**src/rtl/sevenseg_scan_ctrl.sv**
```systemverilog
// Four-digit multiplexed seven-segment scanner with a double-buffered write port.
// The active buffer is replaced from the pending buffer only at frame boundaries or while idle.
module sevenseg_scan_ctrl (
  input  logic        wb_clk_i,
  input  logic        wb_rst_ni,
  input  logic        enable_i,
  input  logic [15:0] presc_i,
  input  logic [3:0]  blank_i,
  input  logic        wr_valid_i,
  input  logic [15:0] wr_data_i,
  input  logic [3:0]  wr_dp_i,
  output logic        wr_ready_o,
  output logic [6:0]  seg_o,
  output logic        dp_o,
  output logic [3:0]  dig_o,
  output logic        frame_o
);

  typedef enum logic [1:0] {
    ST_OFF   = 2'd0,
    ST_ON    = 2'd1,
    ST_BLANK = 2'd2
  } state_e;

  state_e      state_q, state_d;
  logic [1:0]  idx_q, idx_d;
  logic [15:0] cnt_q, cnt_d;
  logic [15:0] act_data_q, act_data_d;
  logic [3:0]  act_dp_q, act_dp_d;
  logic [15:0] pend_data_q, pend_data_d;
  logic [3:0]  pend_dp_q, pend_dp_d;
  logic        pend_full_q, pend_full_d;

  logic [6:0]  seg_q;
  logic        dp_q;
  logic [3:0]  dig_q;
  logic        frame_q;

  logic        boundary;
  logic        xfer;
  logic        wr_fire;
  logic        lit_d;
  logic [3:0]  nib_d;

  function automatic logic [6:0] hex_decode(input logic [3:0] nib);
    logic [6:0] seg;
    case (nib)
      4'h0: seg = 7'h3F;
      4'h1: seg = 7'h06;
      4'h2: seg = 7'h5B;
      4'h3: seg = 7'h4F;
      4'h4: seg = 7'h66;
      4'h5: seg = 7'h6D;
      4'h6: seg = 7'h7D;
      4'h7: seg = 7'h07;
      4'h8: seg = 7'h7F;
      4'h9: seg = 7'h6F;
      4'hA: seg = 7'h77;
      4'hB: seg = 7'h7C;
      4'hC: seg = 7'h39;
      4'hD: seg = 7'h5E;
      4'hE: seg = 7'h79;
      default: seg = 7'h71;
    endcase
    return seg;
  endfunction

  function automatic logic [3:0] pick_nibble(input logic [15:0] data, input logic [1:0] idx);
    logic [3:0] nib;
    case (idx)
      2'd0: nib = data[3:0];
      2'd1: nib = data[7:4];
      2'd2: nib = data[11:8];
      default: nib = data[15:12];
    endcase
    return nib;
  endfunction

  // Scan sequencing: slot timing, digit advance and frame boundary detection.
  always_comb begin
    // NOTE: every variable gets a default here so no path leaves it unassigned, which would infer a latch.
    state_d  = state_q;
    idx_d    = idx_q;
    cnt_d    = cnt_q;
    boundary = 1'b0;

    case (state_q)
      ST_OFF: begin
        idx_d = 2'd0;
        if (enable_i) begin
          state_d = ST_ON;
          cnt_d   = presc_i;
        end
      end
      ST_ON: begin
        if (cnt_q == 16'd0) begin
          if (blank_i != 4'd0) begin
            state_d = ST_BLANK;
            cnt_d   = {12'd0, blank_i - 4'd1};
          end else begin
            idx_d    = idx_q + 2'd1;
            cnt_d    = presc_i;
            boundary = (idx_q == 2'd3);
          end
        end else begin
          cnt_d = cnt_q - 16'd1;
        end
      end
      ST_BLANK: begin
        if (cnt_q == 16'd0) begin
          state_d  = ST_ON;
          idx_d    = idx_q + 2'd1;
          cnt_d    = presc_i;
          boundary = (idx_q == 2'd3);
        end else begin
          cnt_d = cnt_q - 16'd1;
        end
      end
      default: begin
        state_d = ST_OFF;
        idx_d   = 2'd0;
        cnt_d   = 16'd0;
      end
    endcase

    // Disable overrides everything, including a boundary that would otherwise fire.
    if (!enable_i) begin
      state_d  = ST_OFF;
      idx_d    = 2'd0;
      cnt_d    = 16'd0;
      boundary = 1'b0;
    end
  end

  // Buffer handoff; a write is only accepted while pending is empty, so it never collides with a transfer.
  always_comb begin
    wr_fire     = wr_valid_i && !pend_full_q;
    xfer        = pend_full_q && ((state_q == ST_OFF) || boundary);
    act_data_d  = xfer ? pend_data_q : act_data_q;
    act_dp_d    = xfer ? pend_dp_q   : act_dp_q;
    pend_data_d = wr_fire ? wr_data_i : pend_data_q;
    pend_dp_d   = wr_fire ? wr_dp_i   : pend_dp_q;
    if (xfer) begin
      pend_full_d = 1'b0;
    end else if (wr_fire) begin
      pend_full_d = 1'b1;
    end else begin
      pend_full_d = pend_full_q;
    end
    lit_d = (state_d == ST_ON);
    nib_d = pick_nibble(act_data_d, idx_d);
  end

  // Outputs are registered from next-state values so they line up with the state they describe.
  always_ff @(posedge wb_clk_i or negedge wb_rst_ni) begin
    if (!wb_rst_ni) begin
      state_q     <= ST_OFF;
      idx_q       <= 2'd0;
      cnt_q       <= 16'd0;
      act_data_q  <= 16'd0;
      act_dp_q    <= 4'd0;
      // NOTE: the buffers are plain registers that must read as cleared after reset, so they are reset like any other state.
      pend_data_q <= 16'd0;
      pend_dp_q   <= 4'd0;
      pend_full_q <= 1'b0;
      seg_q       <= 7'd0;
      dp_q        <= 1'b0;
      dig_q       <= 4'd0;
      frame_q     <= 1'b0;
    end else begin
      // NOTE: non-blocking assignments so every register samples the pre-edge values of its peers.
      state_q     <= state_d;
      idx_q       <= idx_d;
      cnt_q       <= cnt_d;
      act_data_q  <= act_data_d;
      act_dp_q    <= act_dp_d;
      pend_data_q <= pend_data_d;
      pend_dp_q   <= pend_dp_d;
      pend_full_q <= pend_full_d;
      seg_q       <= lit_d ? hex_decode(nib_d) : 7'd0;
      dp_q        <= lit_d && act_dp_d[idx_d];
      dig_q       <= lit_d ? (4'b0001 << idx_d) : 4'd0;
      frame_q     <= boundary;
    end
  end

  assign wr_ready_o = !pend_full_q;
  assign seg_o      = seg_q;
  assign dp_o       = dp_q;
  assign dig_o      = dig_q;
  assign frame_o    = frame_q;

endmodule

```
**config.mk**
```make
export PLATFORM = asap7
export DESIGN_NAME = sevenseg_scan_ctrl
export DESIGN_NICKNAME = d
export VERILOG_FILES = /design/src/rtl/sevenseg_scan_ctrl.sv
export SDC_FILE = /design/constraint.sdc
export NUM_CORES = 1
export LEC_CHECK = 0
export BUFFER_PORTS_ARGS = -buffer_cell BUFx3_ASAP7_75t_R
export CAP_MARGIN = 30
export CORE_UTILIZATION = 45
export CORNER = BC
export DETAILED_ROUTE_END_ITERATION = 8
export GPL_TIMING_DRIVEN = 0
export PLACE_DENSITY = 0.69
export SYNTH_ARGS = -nofsm -noshare
export SYNTH_HDL_FRONTEND = slang
export SYNTH_SLANG_ARGS = --single-unit
```
**constraint.sdc**
```tcl
# times in ps, capacitances in fF
create_clock -name wb_clk_i -period 580 [get_ports wb_clk_i]
set_clock_uncertainty 5 [all_clocks]
set_input_delay 0 -clock wb_clk_i [delete_from_list [all_inputs] [get_ports wb_clk_i]]
set_output_delay 0 -clock wb_clk_i [all_outputs]
set_load 0.5 [all_outputs]
```
### Yosys cells after proc, flatten, opt, wreduce, memory -nomap -nowiden

Memory sizes are Yosys's and may differ from the RTL's.
Cells that the tools add are included.

| word-level totals | value |
|---|---|
| register bits | 74 |
| bits in read-only memories | 112 |
| input bits | 44 |
| output and inout port bits | 14 |
| logic and storage cells | 63 |
| memories kept | 1 |

| cells by class | value |
|---|---|
| add/subtract/negate cells | 3 |
| magnitude comparators | 1 |
| eq/ne operators | 6 |
| shift-type cells | 1 |
| mux-type cells | 29 |
| reductions and logical operators | 10 |

Memories:

| name | depth | width | rd ports | clocked after memory_dff | write ports | line | source |
|---|---|---|---|---|---|---|---|
| (no name shown) | 16 | 7 | 1 | 0 | 0 | 47 | `case (nib)` |

Operator list:

| operator | count |
|---|---|
| 16-bit two-way mux | 5 |
| 16-bit one-hot mux with 3 select lines | 1 |
| 16-bit zero test | 1 |
| 2-bit two-way mux | 8 |
| 16-bit by 1-bit subtractor with 16-bit output, second input constant | 1 |
| 4-bit one-hot mux with 3 select lines | 1 |
| 4-bit two-way mux | 2 |
| 1-bit two-way mux | 7 |
| 7-bit two-way mux | 1 |
| 2-bit by 1-bit == test with 1-bit output, second input constant | 3 |
| 2-bit == test, second input constant | 3 |
| 2-bit one-hot mux with 3 select lines | 1 |
| 2-bit zero test | 2 |
| 2-bit one-hot mux with 2 select lines | 1 |
| 4-bit nonzero test | 1 |
| 1-bit by 2-bit left shift with 4-bit output, first input constant | 1 |
| 4-bit by 1-bit subtractor with 4-bit output, second input constant | 1 |
| 1-bit logical AND | 3 |
| 2-bit by 3-bit less-than comparator with 1-bit output, second input constant | 1 |
| 2-bit by 1-bit adder with 2-bit output, second input constant | 1 |
| 1-bit binary-select mux with 2-bit select | 1 |
| 1-bit one-hot mux with 2 select lines | 1 |
| 2-bit nonzero test | 1 |
| 1-bit zero test | 1 |
| 1-bit logical OR | 1 |

### Longest topological paths before layout

Gate-level depths: netlist of the first run.

| depth | value |
|---|---|
| word-level depth | 11 |
| gate-level depth with buffers | 13 |
| mapped depth without buffers | 10 |

### Least setup slack after synthesis of the first run

No wires, ideal clock.

| timing path | value |
|---|---|
| path type | reg2reg |
| from | reg cnt_q[2] |
| to | reg seg_q[0] (netlist: seg_o[0]) |
| setup time | 5.9 ps |
| arrival | 328.4 ps |
| data required time | 569.1 ps |
| setup slack | 240.6 ps |
| cell stages (with the launch flop) | 13 |
| path buffers | 3 |
| clock period less this slack | 339.4 ps |
| cell sequence | DFFASRHQNx1 AND4x1 BUFx6f AND3x1 BUFx6f AND5x2 BUFx6f AO211x2 OA21x2 AOI211x1 OR2x2 OR4x1 OA211x2 |

| on the way | value |
|---|---|
| cells in the longest elaborated chain, start to end | 10 |
| elaborated cells on any way between the ends | 23 |
| those cells by class | eq/ne (3); mux (15); reduce/logical (4); memory (1) |

RTL lines:

| item | line | source |
|---|---|---|
| start: declaration | 27 | `logic [15:0] cnt_q, cnt_d;` |
| start signal: assignment | 174 | `cnt_q <= cnt_d;` |
| 16-bit zero test (*) | 96, 110 |  |
| 1-bit two-way mux (on tied branches) | 110, 96 |  |
| 1-bit one-hot mux with 2 select lines | 87 | `case (state_q)` |
| 1-bit two-way mux | 127 | `if (!enable_i) begin` |
| 1-bit logical OR | 138 | `xfer = pend_full_q && ((state_q == ST_OFF) \|\| boundary);` |
| 1-bit logical AND | 138 |  |
| 16-bit two-way mux | 139 | `act_data_d = xfer ? pend_data_q : act_data_q;` |
| 4-bit one-hot mux with 3 select lines | 70 | `case (idx)` |
| memory read 16 x 7 bit | n/a |  |
| 7-bit two-way mux (*) | 180 | `seg_q <= lit_d ? hex_decode(nib_d) : 7'd0;` |
| end signal: assignment | 180 |  |
| end: declaration | 34 | `logic [6:0] seg_q;` |

Mark *: on every way between the ends. The rest lies on a longest branch, timed or not.
A chain may end at the register's enable or synchronous reset.

### Worst setup path after layout of the first run

| timing path | value |
|---|---|
| from | reg cnt_q[0] |
| to | reg seg_q[2] (netlist: seg_o[2]) |

| on the way | value |
|---|---|
| elaborated cells on any way between the ends | 23 |
| those cells by class | eq/ne (3); mux (15); reduce/logical (4); memory (1) |

RTL lines:

| item | line | source |
|---|---|---|
| 16-bit zero test (*) | 96, 110 |  |
| 2-bit two-way mux (on tied branches) | 110, 96 |  |
| 2-bit one-hot mux with 2 select lines (*) | 87 |  |
| 2-bit two-way mux (*) | 127 |  |
| via idx_d[0] | 26 | `logic [1:0] idx_q, idx_d;` |
| 2-bit == test (tied with other cells) | 70 |  |
| 4-bit one-hot mux with 3 select lines (*) | 70 |  |
| memory read 16 x 7 bit (*) | n/a |  |
| 7-bit two-way mux (*) | 180 |  |

Mark *: on every way through the listed nets, which the timed path passes. The rest lies on a longest branch.

==> impl_metrics.env, run 1 <==
export IMPL_status="completed"
export IMPL_r2r_start="cnt_q[0]$_DFF_PN0_"
export IMPL_worstMarginPinSlew_ps=127.0
export IMPL_netlist_instances=388
export IMPL_period_minus_slack_ps=368.7
export IMPL_stdcell_count=762
export IMPL_worstPathArrival_ps=405
export IMPL_dr_pass1_iters=4
export IMPL_grt_setup_unrepaired="false"
export IMPL_wl_m4_um=87
export IMPL_synth_top_flop_cell="DFFASRHQNx1"
export IMPL_cts_sinks=74
export IMPL_hpwl_um=859.7
export IMPL_grt_max_degree=38
export IMPL_cts_htree_levels=3
export IMPL_drcViolationCount=0
export IMPL_dp_worst_setup_slack_ps=220.2
export IMPL_setup_slack_ps=211.3
export IMPL_maxSlewViolCount=0
export IMPL_final_nets=718
export IMPL_total_power_mw=0.7881
export IMPL_cellInternalPower_mw=0.5223
export IMPL_yosysUniqueCellTypes=41
export IMPL_ios=58
export IMPL_cts_tree="built"
export IMPL_fp_dieH_um=13.68
export IMPL_setup_worst_path_class="flip-flop to flip-flop"
export IMPL_coreArea_um2=131.7
export IMPL_p_clk_share_pct=15.7
export IMPL_drt_iter0_markers=123
export IMPL_period_share_pct=63.57
export IMPL_dieArea_um2=187.1
export IMPL_area_delta_synth_final_pct=37.90
export IMPL_path_max_fanout=10
export IMPL_synthArstFlopShare_pct=100.0
export IMPL_vias=4794
export IMPL_hold_violations=0
export IMPL_grt_pass1_vias=4607
export IMPL_maxSlewHeadroom_pct=60.30
export IMPL_ant_nets=0
export IMPL_p_per_area_mw_per_mm2=9314
export IMPL_routed_via_density=6.291
export IMPL_layout_common_cells="BUFx2 (157), DFFASRHQNx1 (74), TIEHIx1 (74)"
export IMPL_grtUsageTotal_pct=8.761
export IMPL_rows=42
export IMPL_power_leakage_nw=42.47
export IMPL_wl_m2_um=485
export IMPL_clock_latency_ps=47
export IMPL_cap_violations=0
export IMPL_fp_dieW_um=13.68
export IMPL_ys_ff_latch=74
export IMPL_wl_per_cell_um=1.686
export IMPL_yosysWarnings=1
export IMPL_fin_tns_setup_ps=0
export IMPL_drt_wl_total_um=1285
export IMPL_cp_startpoint="cnt_q[0]$_DFF_PN0_"
export IMPL_design_area_um2=84.62
export IMPL_final_util_pct=64.27
export IMPL_globalplace_congestion=0.5424
export IMPL_wl_m3_um=668
export IMPL_switching_power_mw=0.2658
export IMPL_dp_cells=604
export IMPL_cts_root_buf="BUFx4"
export IMPL_setup_viol=0
export IMPL_grt_pass1_wl_um=2096
export IMPL_syn_mean_instance_area_um2=0.1582
export IMPL_io_buffers=57
export IMPL_clk_path_buf_depth=2
export IMPL_cp_end_kind="flip-flop"
export IMPL_gr_total_overflow=0
export IMPL_initial_core_util_pct=46.61
export IMPL_fmax_ghz=2.712
export IMPL_hold_ws_ps=4.828
export IMPL_startpoint_type="flip-flop"
export IMPL_postPlaceCellArea_um2=72.64
export IMPL_path_clk_slew_ps=16
export IMPL_p_seq_share_pct=37.0
export IMPL_num_antenna_cells=0
export IMPL_worstPathRequired_ps=616
export IMPL_final_common_cell="BUFx2"
export IMPL_syn_area_um2=61.37
export IMPL_postCtsSetupBuffers=0
export IMPL_hold_path_class="primary input to asynchronous set/reset pin"
export IMPL_swShare_pct=33.72
export IMPL_numCtsBuffers=9
export IMPL_ir_drop_v=0.002868
export IMPL_seq_area_frac_synth_pct=45.71
export IMPL_pwr_share_comb_pct=47.3
export IMPL_drive_gt1_share_pct=52.80
kinds of logic (layout without fill, tap and decap cells):
family	after synthesis	count (layout)	share of synthesized area, %
buf+inv	47	264	4.918
simple gates	122	122	18.72
xor+xnor	13	13	3.397
compound gates	130	130	26.97
flops	74	74	45.71
fa+ha+maj	1	1	0.2138
other cells	1	74	0.07128
power by group through the flow:
stage               registers, mW  logic [mW]  clock network (mW)
detailed placement          0.297       0.324                   0
finish                      0.292       0.373               0.124
global placement            0.296       0.318                   0
floorplan                   0.291       0.271                   0
global route                0.296       0.389               0.131
CTS                         0.292       0.368               0.125
synth_stat cells (13+ instances only):
master | n | area share (%)
OAI21x1 | 13 | 2.5
NAND2x1 | 13 | 1.9
AND2x2 | 38 | 5.4
AND3x1 | 19 | 2.7
OA211x2 | 16 | 3.0
NOR2x1 | 22 | 3.1
INVx1 | 25 | 1.8
DFFASRHQNx1 | 74 | 46
AO211x2 | 14 | 5.3
AO21x1 | 28 | 4.0
OA21x2 | 24 | 4.0
path summary, 6_finish.rpt:
kind                                             to  cells after the start  slack, ps
max in group asynchronous        seg_o[2]$_DFF_PN0_                      7        493
hold reg to reg               act_dp_q[2]$_DFF_PN0_                      1         32
min in group wb_clk_i            cnt_q[8]$_DFF_PN0_                      6          5
setup / recovery                 seg_o[2]$_DFF_PN0_                     12        211
setup reg to reg                 seg_o[2]$_DFF_PN0_                     12        211
hold / removal             pend_dp_q[0]$_DFFE_PN0P_                      6          5
registers in the layout (all words and copies together) (netlist names):
register	flops
idx_q	2
state_q	2
frame_o	1
dig_o	4
dp_o	1
pend_full_q	1
act_dp_q	4
cnt_q	16
act_data_q	16
pend_dp_q	4
pend_data_q	16
seg_o	7
routing by layer:
layer | GRT usage (%) | share of wire [%] | vias up
M7 | 0 | 0 | -
M4 | 2.372 | 6.8 | 35
M1 | - | - | 1877
M2 | 19.28 | 38 | 2677
M5 | 3.047 | 3.3 | 0
M6 | 0 | 0 | 0
M3 | 18.19 | 52 | 205
worst max-delay path, stage by stage, from the launching register on:
cell and delay, ps:
DFFASRHQNx1 52, AND4x1 21, BUFx6f 15, AND3x1 14
BUFx6f 16, AND2x2 21, AO21x1 20, NAND3x1 35
INVx2 32, AOI211x1 41, NOR2x1 28, OR4x1 29
OA211x2 25
layout make-up:
class / count / area (µm²)
buffer: 20 / 1.808
clock buffer: 13 / 1.414
clock inverter: 2 / 0.1458
fill: 682 / 47.04
inverter: 27 / 1.210
multi-input combinational: 266 / 30.25
sequential: 74 / 28.05
tap: 84 / 2.449
tie: 74 / 3.237
timing repair buffer: 202 / 16.05
what timing repair did:
item | in CTS | in global routing
hold buffers | 125 | 18
resized for setup | 0 | 0
endpoints found under the hold margin | 112 | 18
Note: power is estimated with default switching activity, not from simulation.
==> inputs of run 2 (changes only) <==
==> constraint.sdc (replaced) <==
# times in ps, capacitances in fF
create_clock -name wb_clk_i -period 370 [get_ports wb_clk_i]
set_clock_uncertainty 5 [all_clocks]
set_input_delay 0 -clock wb_clk_i [delete_from_list [all_inputs] [get_ports wb_clk_i]]
set_output_delay 0 -clock wb_clk_i [all_outputs]
set_load 0.5 [all_outputs]
==> run 2 against run 1 <==
Setup slack lost 200 ps; sequential share of layout area shrank 0.33 points; via count grew 0.90%; global-route usage is the same; utilization grew 0.65 points; non-clock buffer count grew 7; cell count grew 0.92%; die area is the same; worst hold slack lost 0.13 ps; largest cell class unchanged.
==> impl_metrics.env, run 2 (synthesis gave the netlist of run 1 again) <==
export IMPL_status="completed"
export IMPL_clock_latency_ps=48
export IMPL_critical_path_cell_chain="AND4x1, BUFx6f, NAND3x1, OR4x1, AOI22x1, INVx2, BUFx3, OA211x2, OR3x1, AND2x2, OR4x1, OA211x2"
export IMPL_cap_violations=0
export IMPL_drt_wl_total_um=1287
export IMPL_setup_worst_path_class="flip-flop to flip-flop"
export IMPL_reg2reg_slack_ps=11
export IMPL_period_minus_slack_ps=359.0
export IMPL_wl_per_cell_um=1.674
export IMPL_final_common_cell="BUFx2"
export IMPL_p_per_area_mw_per_mm2=14530
export IMPL_final_nets=725
export IMPL_routed_via_density=6.290
export IMPL_vias=4837
export IMPL_path_clk_slew_ps=16
export IMPL_layout_common_cells="BUFx2 (157), DFFASRHQNx1 (74), TIEHIx1 (74)"
export IMPL_hold_path_class="primary input to asynchronous set/reset pin"
export IMPL_multi_input_area_um2=30.44
export IMPL_drt_iter0_markers=132
export IMPL_critPathTopFamily="simple AND/OR/NAND/NOR gates"
export IMPL_globalplace_congestion=0.5424
export IMPL_design_area_um2=85.48
export IMPL_reg_top3="act_data_q x16, cnt_q x16, pend_data_q x16"
export IMPL_stdcell_count=769
export IMPL_fmax_ghz=2.785
export IMPL_num_antenna_cells=0
export IMPL_area_delta_synth_final_pct=39.30
export IMPL_slowest_stage="DFFASRHQNx1"
export IMPL_nFillCells=675
export IMPL_maxSlewHeadroom_pct=60.01
export IMPL_postPlaceCellArea_um2=72.64
export IMPL_path_max_fanout=10
export IMPL_initial_core_util_pct=46.61
export IMPL_ir_drop_v=0.004515
export IMPL_cp_end_kind="flip-flop"
export IMPL_maxSlewViolCount=0
export IMPL_r2r_cells=12
export IMPL_gr_total_overflow=0
export IMPL_cts_root_buf="BUFx4"
export IMPL_hold_ws_ps=4.699
export IMPL_fp_dieH_um=13.68
export IMPL_fp_dieW_um=13.68
export IMPL_seqCellArea_um2=28.05
export IMPL_ant_nets=0
export IMPL_clk_path_buf_depth=2
export IMPL_period_share_pct=97.03
export IMPL_cts_htree_levels=3
export IMPL_worstPathRequired_ps=407
export IMPL_fin_tns_setup_ps=0
export IMPL_worstPathArrival_ps=396
export IMPL_path_buf_inv=3
export IMPL_grt_pass1_wl_um=2096
export IMPL_io_buffers=57
export IMPL_worstMarginPinSlew_ps=128.0
export IMPL_setup_viol=0
export IMPL_dieArea_um2=187.1
export IMPL_critPathMaxStageDelay_ps=52
export IMPL_power_leakage_nw=43.62
export IMPL_ios=58
export IMPL_coreArea_um2=131.7
export IMPL_grt_max_degree=38
export IMPL_dr_pass1_iters=4
export IMPL_grtUsageTotal_pct=8.761
export IMPL_cts_tree="built"
export IMPL_grt_pass1_vias=4607
export IMPL_drcViolationCount=0
export IMPL_startpoint_type="flip-flop"
export IMPL_hold_violations=0
export IMPL_numCtsBuffers=9
export IMPL_r2r_start="cnt_q[0]$_DFF_PN0_"
export IMPL_rr_endpoint="seg_o[0]$_DFF_PN0_"
export IMPL_rows=42
export IMPL_hpwl_um=859.7
export IMPL_dp_cells=604
export IMPL_cts_sinks=74
export IMPL_drive_gt1_share_pct=53.58
==> run 2: changes by cell type in the layout (fill, tap and decap cells not counted), sizes merged <==
cell  previous run  this run
BUF            235       242
==> run 2: what timing repair did <==
| action | 4_1_cts | 5_1_grt |
|---|---|---|
| resized for setup | 0 | 2 |
| hold endpoints to repair | 112 | 18 |
| setup buffers | 0 | 7 |
| hold buffers | 125 | 18 |
| setup endpoints to repair | 0 | 6 |
==> run 2: per-layer routing <==
metal	vias to the layer above	routed length (µm)	global-route usage, %
M7	-	0	0
M6	0	0	0
M5	0	42	3.047
M4	35	93	2.372
M3	208	667	18.19
M2	2704	483	19.28
M1	1890	-	-
==> run 2: how the worst max path moves through the flow <==
stage | startpoint | end | slack (ps) | cells after the start
floorplan | cnt_q[2]$_DFF_PN0_ | seg_o[0]$_DFF_PN0_ | 31 | 12
global route | cnt_q[0]$_DFF_PN0_ | seg_o[0]$_DFF_PN0_ | -0.4 | 12
CTS | cnt_q[0]$_DFF_PN0_ | seg_o[2]$_DFF_PN0_ | 6 | 12
detailed placement | cnt_q[0]$_DFF_PN0_ | seg_o[2]$_DFF_PN0_ | 10 | 12
finish | cnt_q[0]$_DFF_PN0_ | seg_o[0]$_DFF_PN0_ | 11 | 12
global placement | cnt_q[0]$_DFF_PN0_ | seg_o[2]$_DFF_PN0_ | 13 | 12
==> run 2: cell type report <==
type | instances | share of cell area [%]
multi-input combinational | 266 | 35.61
sequential | 74 | 32.82
timing repair buffer | 209 | 19.56
tie | 74 | 3.786
tap | 84 | 2.865
buffer | 20 | 2.115
clock buffer | 13 | 1.654
inverter | 27 | 1.416
clock inverter | 2 | 0.1706
==> run 2: report_power, final <==
part           total [mW]  switching (mW)  internal (mW)
clock               0.193           0.102         0.0918
combinational       0.591           0.251          0.340
sequential          0.457          0.0656          0.392
==> run 2: tightest hold or removal path, cell delays in order <==
cell	delay (ps)
BUFx2	10
BUFx2	11
BUFx2	11
BUFx3	11
BUFx2	16
BUFx16f	18
==> run 2: stage by stage <==
stage / setup slack [ps] / power, mW / util, %
3_5_place_dp: 10.18 / 0.9725 / 55.17
6_report: 10.97 / 1.242 / 64.93
3_3_place_gp: 13.07 / 0.9626 / 54.68
5_1_grt: -0.3888 / 1.285 / 64.93
4_1_cts: 5.965 / 1.232 / 63.28
2_1_floorplan: 30.62 / 0.8807 / -
==> inputs of run 3 (changes only) <==
--- a/config.mk
+++ b/config.mk
@@ -9,9 +9,10 @@
 export CAP_MARGIN = 30
 export CORE_UTILIZATION = 45
 export CORNER = BC
+export CTS_CLUSTER_DIAMETER = 8
 export DETAILED_ROUTE_END_ITERATION = 8
 export GPL_TIMING_DRIVEN = 0
-export PLACE_DENSITY = 0.69
+export PLACE_DENSITY = 0.71
 export SYNTH_ARGS = -nofsm -noshare
 export SYNTH_HDL_FRONTEND = slang
 export SYNTH_SLANG_ARGS = --single-unit
==> run 3 against run 2 <==
Register-to-register slack better by 4 ps; global-route usage down 0.17 points; critical endpoint unchanged; sequential power about the same; die area did not move; setup slack improved by 4.3 ps; power increased by 1.7%; cell count shrank 0.26%; clock power increased by 12%.
==> impl_metrics.env, run 3 (synthesis gave the netlist of run 1 again) <==
export IMPL_grt_max_degree=60
export IMPL_ios=58
export IMPL_final_nets=722
export IMPL_total_power_mw=1.263
export IMPL_rr_endpoint="seg_o[0]$_DFF_PN0_"
export IMPL_r2r_start="cnt_q[0]$_DFF_PN0_"
export IMPL_worstHoldPathCells=6
export IMPL_grt_setup_unrepaired="false"
export IMPL_multi_input_area_um2=30.44
export IMPL_fp_dieH_um=13.68
export IMPL_p_seq_share_pct=36.2
export IMPL_io_buffers=57
export IMPL_gr_total_overflow=0
export IMPL_startpoint_type="flip-flop"
export IMPL_grtUsageTotal_pct=8.595
export IMPL_final_util_pct=64.80
export IMPL_dieArea_um2=187.1
export IMPL_grt_pass1_vias=4564
export IMPL_setup_viol=0
export IMPL_cts_root_buf="BUFx4"
export IMPL_worstPathArrival_ps=392
export IMPL_numCtsBuffers=9
export IMPL_grt_pass1_wl_um=2075
export IMPL_reg_top3="act_data_q x16, cnt_q x16, pend_data_q x16"
export IMPL_clock_latency_ps=47
export IMPL_cp_startpoint="cnt_q[0]$_DFF_PN0_"
export IMPL_hold_violations=0
export IMPL_hp_start="presc_i[6]"
export IMPL_rows=42
export IMPL_maxSlewViolCount=0
export IMPL_dr_pass1_iters=3
export IMPL_globalplace_congestion=0.5302
export IMPL_ant_nets=0
export IMPL_p_per_area_mw_per_mm2=14810
export IMPL_setup_worst_path_class="flip-flop to flip-flop"
export IMPL_area_delta_synth_final_pct=39.01
export IMPL_cap_violations=0
export IMPL_layout_common_cells="BUFx2 (156), DFFASRHQNx1 (74), TIEHIx1 (74)"
export IMPL_period_share_pct=95.87
export IMPL_drcViolationCount=0
export IMPL_drt_wl_total_um=1261
export IMPL_critPathTopFamily="simple AND/OR/NAND/NOR gates"
export IMPL_clk_path_buf_depth=2
export IMPL_maxSlewHeadroom_pct=82.67
export IMPL_period_minus_slack_ps=354.7
export IMPL_wl_per_cell_um=1.644
export IMPL_fmax_ghz=2.819
export IMPL_path_buf_inv=3
export IMPL_top_layer_used="M5"
export IMPL_ir_drop_v=0.004862
export IMPL_drive_gt1_share_pct=53.44
export IMPL_critPathMaxStageDelay_ps=52
export IMPL_worstMarginPinSlew_ps=55.46
export IMPL_pwr_share_comb_pct=46.6
export IMPL_slowest_stage="DFFASRHQNx1"
export IMPL_vias=4765
export IMPL_hold_path_class="primary input to flip-flop"
export IMPL_worstPathRequired_ps=407
export IMPL_fin_tns_setup_ps=0
export IMPL_wl_m4_um=107
export IMPL_cts_tree="built"
export IMPL_wl_m2_um=473
export IMPL_reg2reg_slack_ps=15
export IMPL_critical_path_cell_chain="AND4x1, BUFx6f, AND3x1, BUFx6f, AND5x2, AOI21x1, BUFx2, OA211x2, OR3x1, AND2x2, OR4x1, OA211x2"
export IMPL_final_common_cell="BUFx2"
export IMPL_cts_htree_levels=3
export IMPL_whs_endpoint="cnt_q[6]$_DFF_PN0_"
export IMPL_coreArea_um2=131.7
export IMPL_seqCellArea_um2=28.05
export IMPL_nFillCells=633
export IMPL_drt_iter0_markers=126
export IMPL_r2r_cells=12
export IMPL_status="completed"
export IMPL_routed_via_density=6.213
export IMPL_hpwl_um=842.3
export IMPL_swShare_pct=33.59
export IMPL_path_clk_slew_ps=19
export IMPL_crit_cells=12
export IMPL_switching_power_mw=0.4242
export IMPL_initial_core_util_pct=46.61
export IMPL_p_clk_share_pct=17.2
export IMPL_cellInternalPower_mw=0.8388
export IMPL_power_leakage_nw=43.40
export IMPL_fp_dieW_um=13.68
export IMPL_cts_sinks=74
export IMPL_num_antenna_cells=0
export IMPL_cp_end_kind="flip-flop"
export IMPL_path_max_fanout=10
export IMPL_hold_ws_ps=5.061
export IMPL_wl_m3_um=644
run 3: cell count changes in the layout (fill, tap and decap cells not counted):
| cell | previous run | this run |
|---|---|---|
| BUFx2 | 157 | 156 |
| BUFx3 | 65 | 62 |
| INVx5 | 0 | 1 |
| BUFx16f | 2 | 1 |
| BUFx6f | 4 | 5 |
| BUFx12 | 0 | 1 |
run 3: worst max-delay path by stage:
stage,endpoint,slack [ps]
final,seg_o[0]$_DFF_PN0_,15
after global routing,seg_o[0]$_DFF_PN0_,5
after CTS,seg_o[0]$_DFF_PN0_,8
after detailed placement,seg_o[0]$_DFF_PN0_,12
after global placement,seg_o[0]$_DFF_PN0_,12
after floorplan,seg_o[0]$_DFF_PN0_,31
run 3: per-stage QoR:
step / setup WS (ps) / cells / cell area, µm²
floorplan: 30.62 / 461 / 64.56
global placement: 11.70 / 602 / 72.00
detailed placement: 12.11 / 603 / 72.32
CTS: 7.739 / 744 / 83.25
global route: 4.906 / 767 / 85.31
finish: 15.27 / 767 / 85.31
run 3: layout make-up:
cell class,instances,share of cell area (%)
flip-flops and latches,74,32.88
repair buffers,206,19.09
clock buffers,13,1.846
well taps,84,2.871
plain buffers,20,2.119
inverters,27,1.419
clock inverters,3,0.2905
tie cells,74,3.794
multi-input cells,266,35.69
run 3: power by group through the flow:
stage / Combinational, mW / Clock (mW) / Sequential, mW
5_1_grt: 0.615 / 0.229 / 0.463
3_3_place_gp: 0.500 / 0 / 0.463
6_report: 0.589 / 0.217 / 0.457
4_1_cts: 0.575 / 0.220 / 0.458
2_1_floorplan: 0.425 / 0 / 0.455
3_5_place_dp: 0.505 / 0 / 0.465
run 3: what timing repair did:
action | 4_1_cts | 5_1_grt
resized for setup | 0 | 2
endpoints found under the setup margin | 0 | 4
endpoints found under the hold margin | 112 | 18
setup buffers | 0 | 5
hold buffers | 125 | 18
run 3: tightest hold or removal path, cell delays in order:
cell and delay (ps):
BUFx2 11, BUFx3 11, BUFx2 12, AO32x1 13, BUFx2 12, AND2x2 12
run 3: metal layers:
| layer | vias up | track usage (%) |
|---|---|---|
| M2 | 2603 | 19.04 |
| M7 | - | 0 |
| M3 | 240 | 18.06 |
| M4 | 37 | 2.394 |
| M1 | 1885 | - |
| M5 | 0 | 2.478 |
| M6 | 0 | 0 |
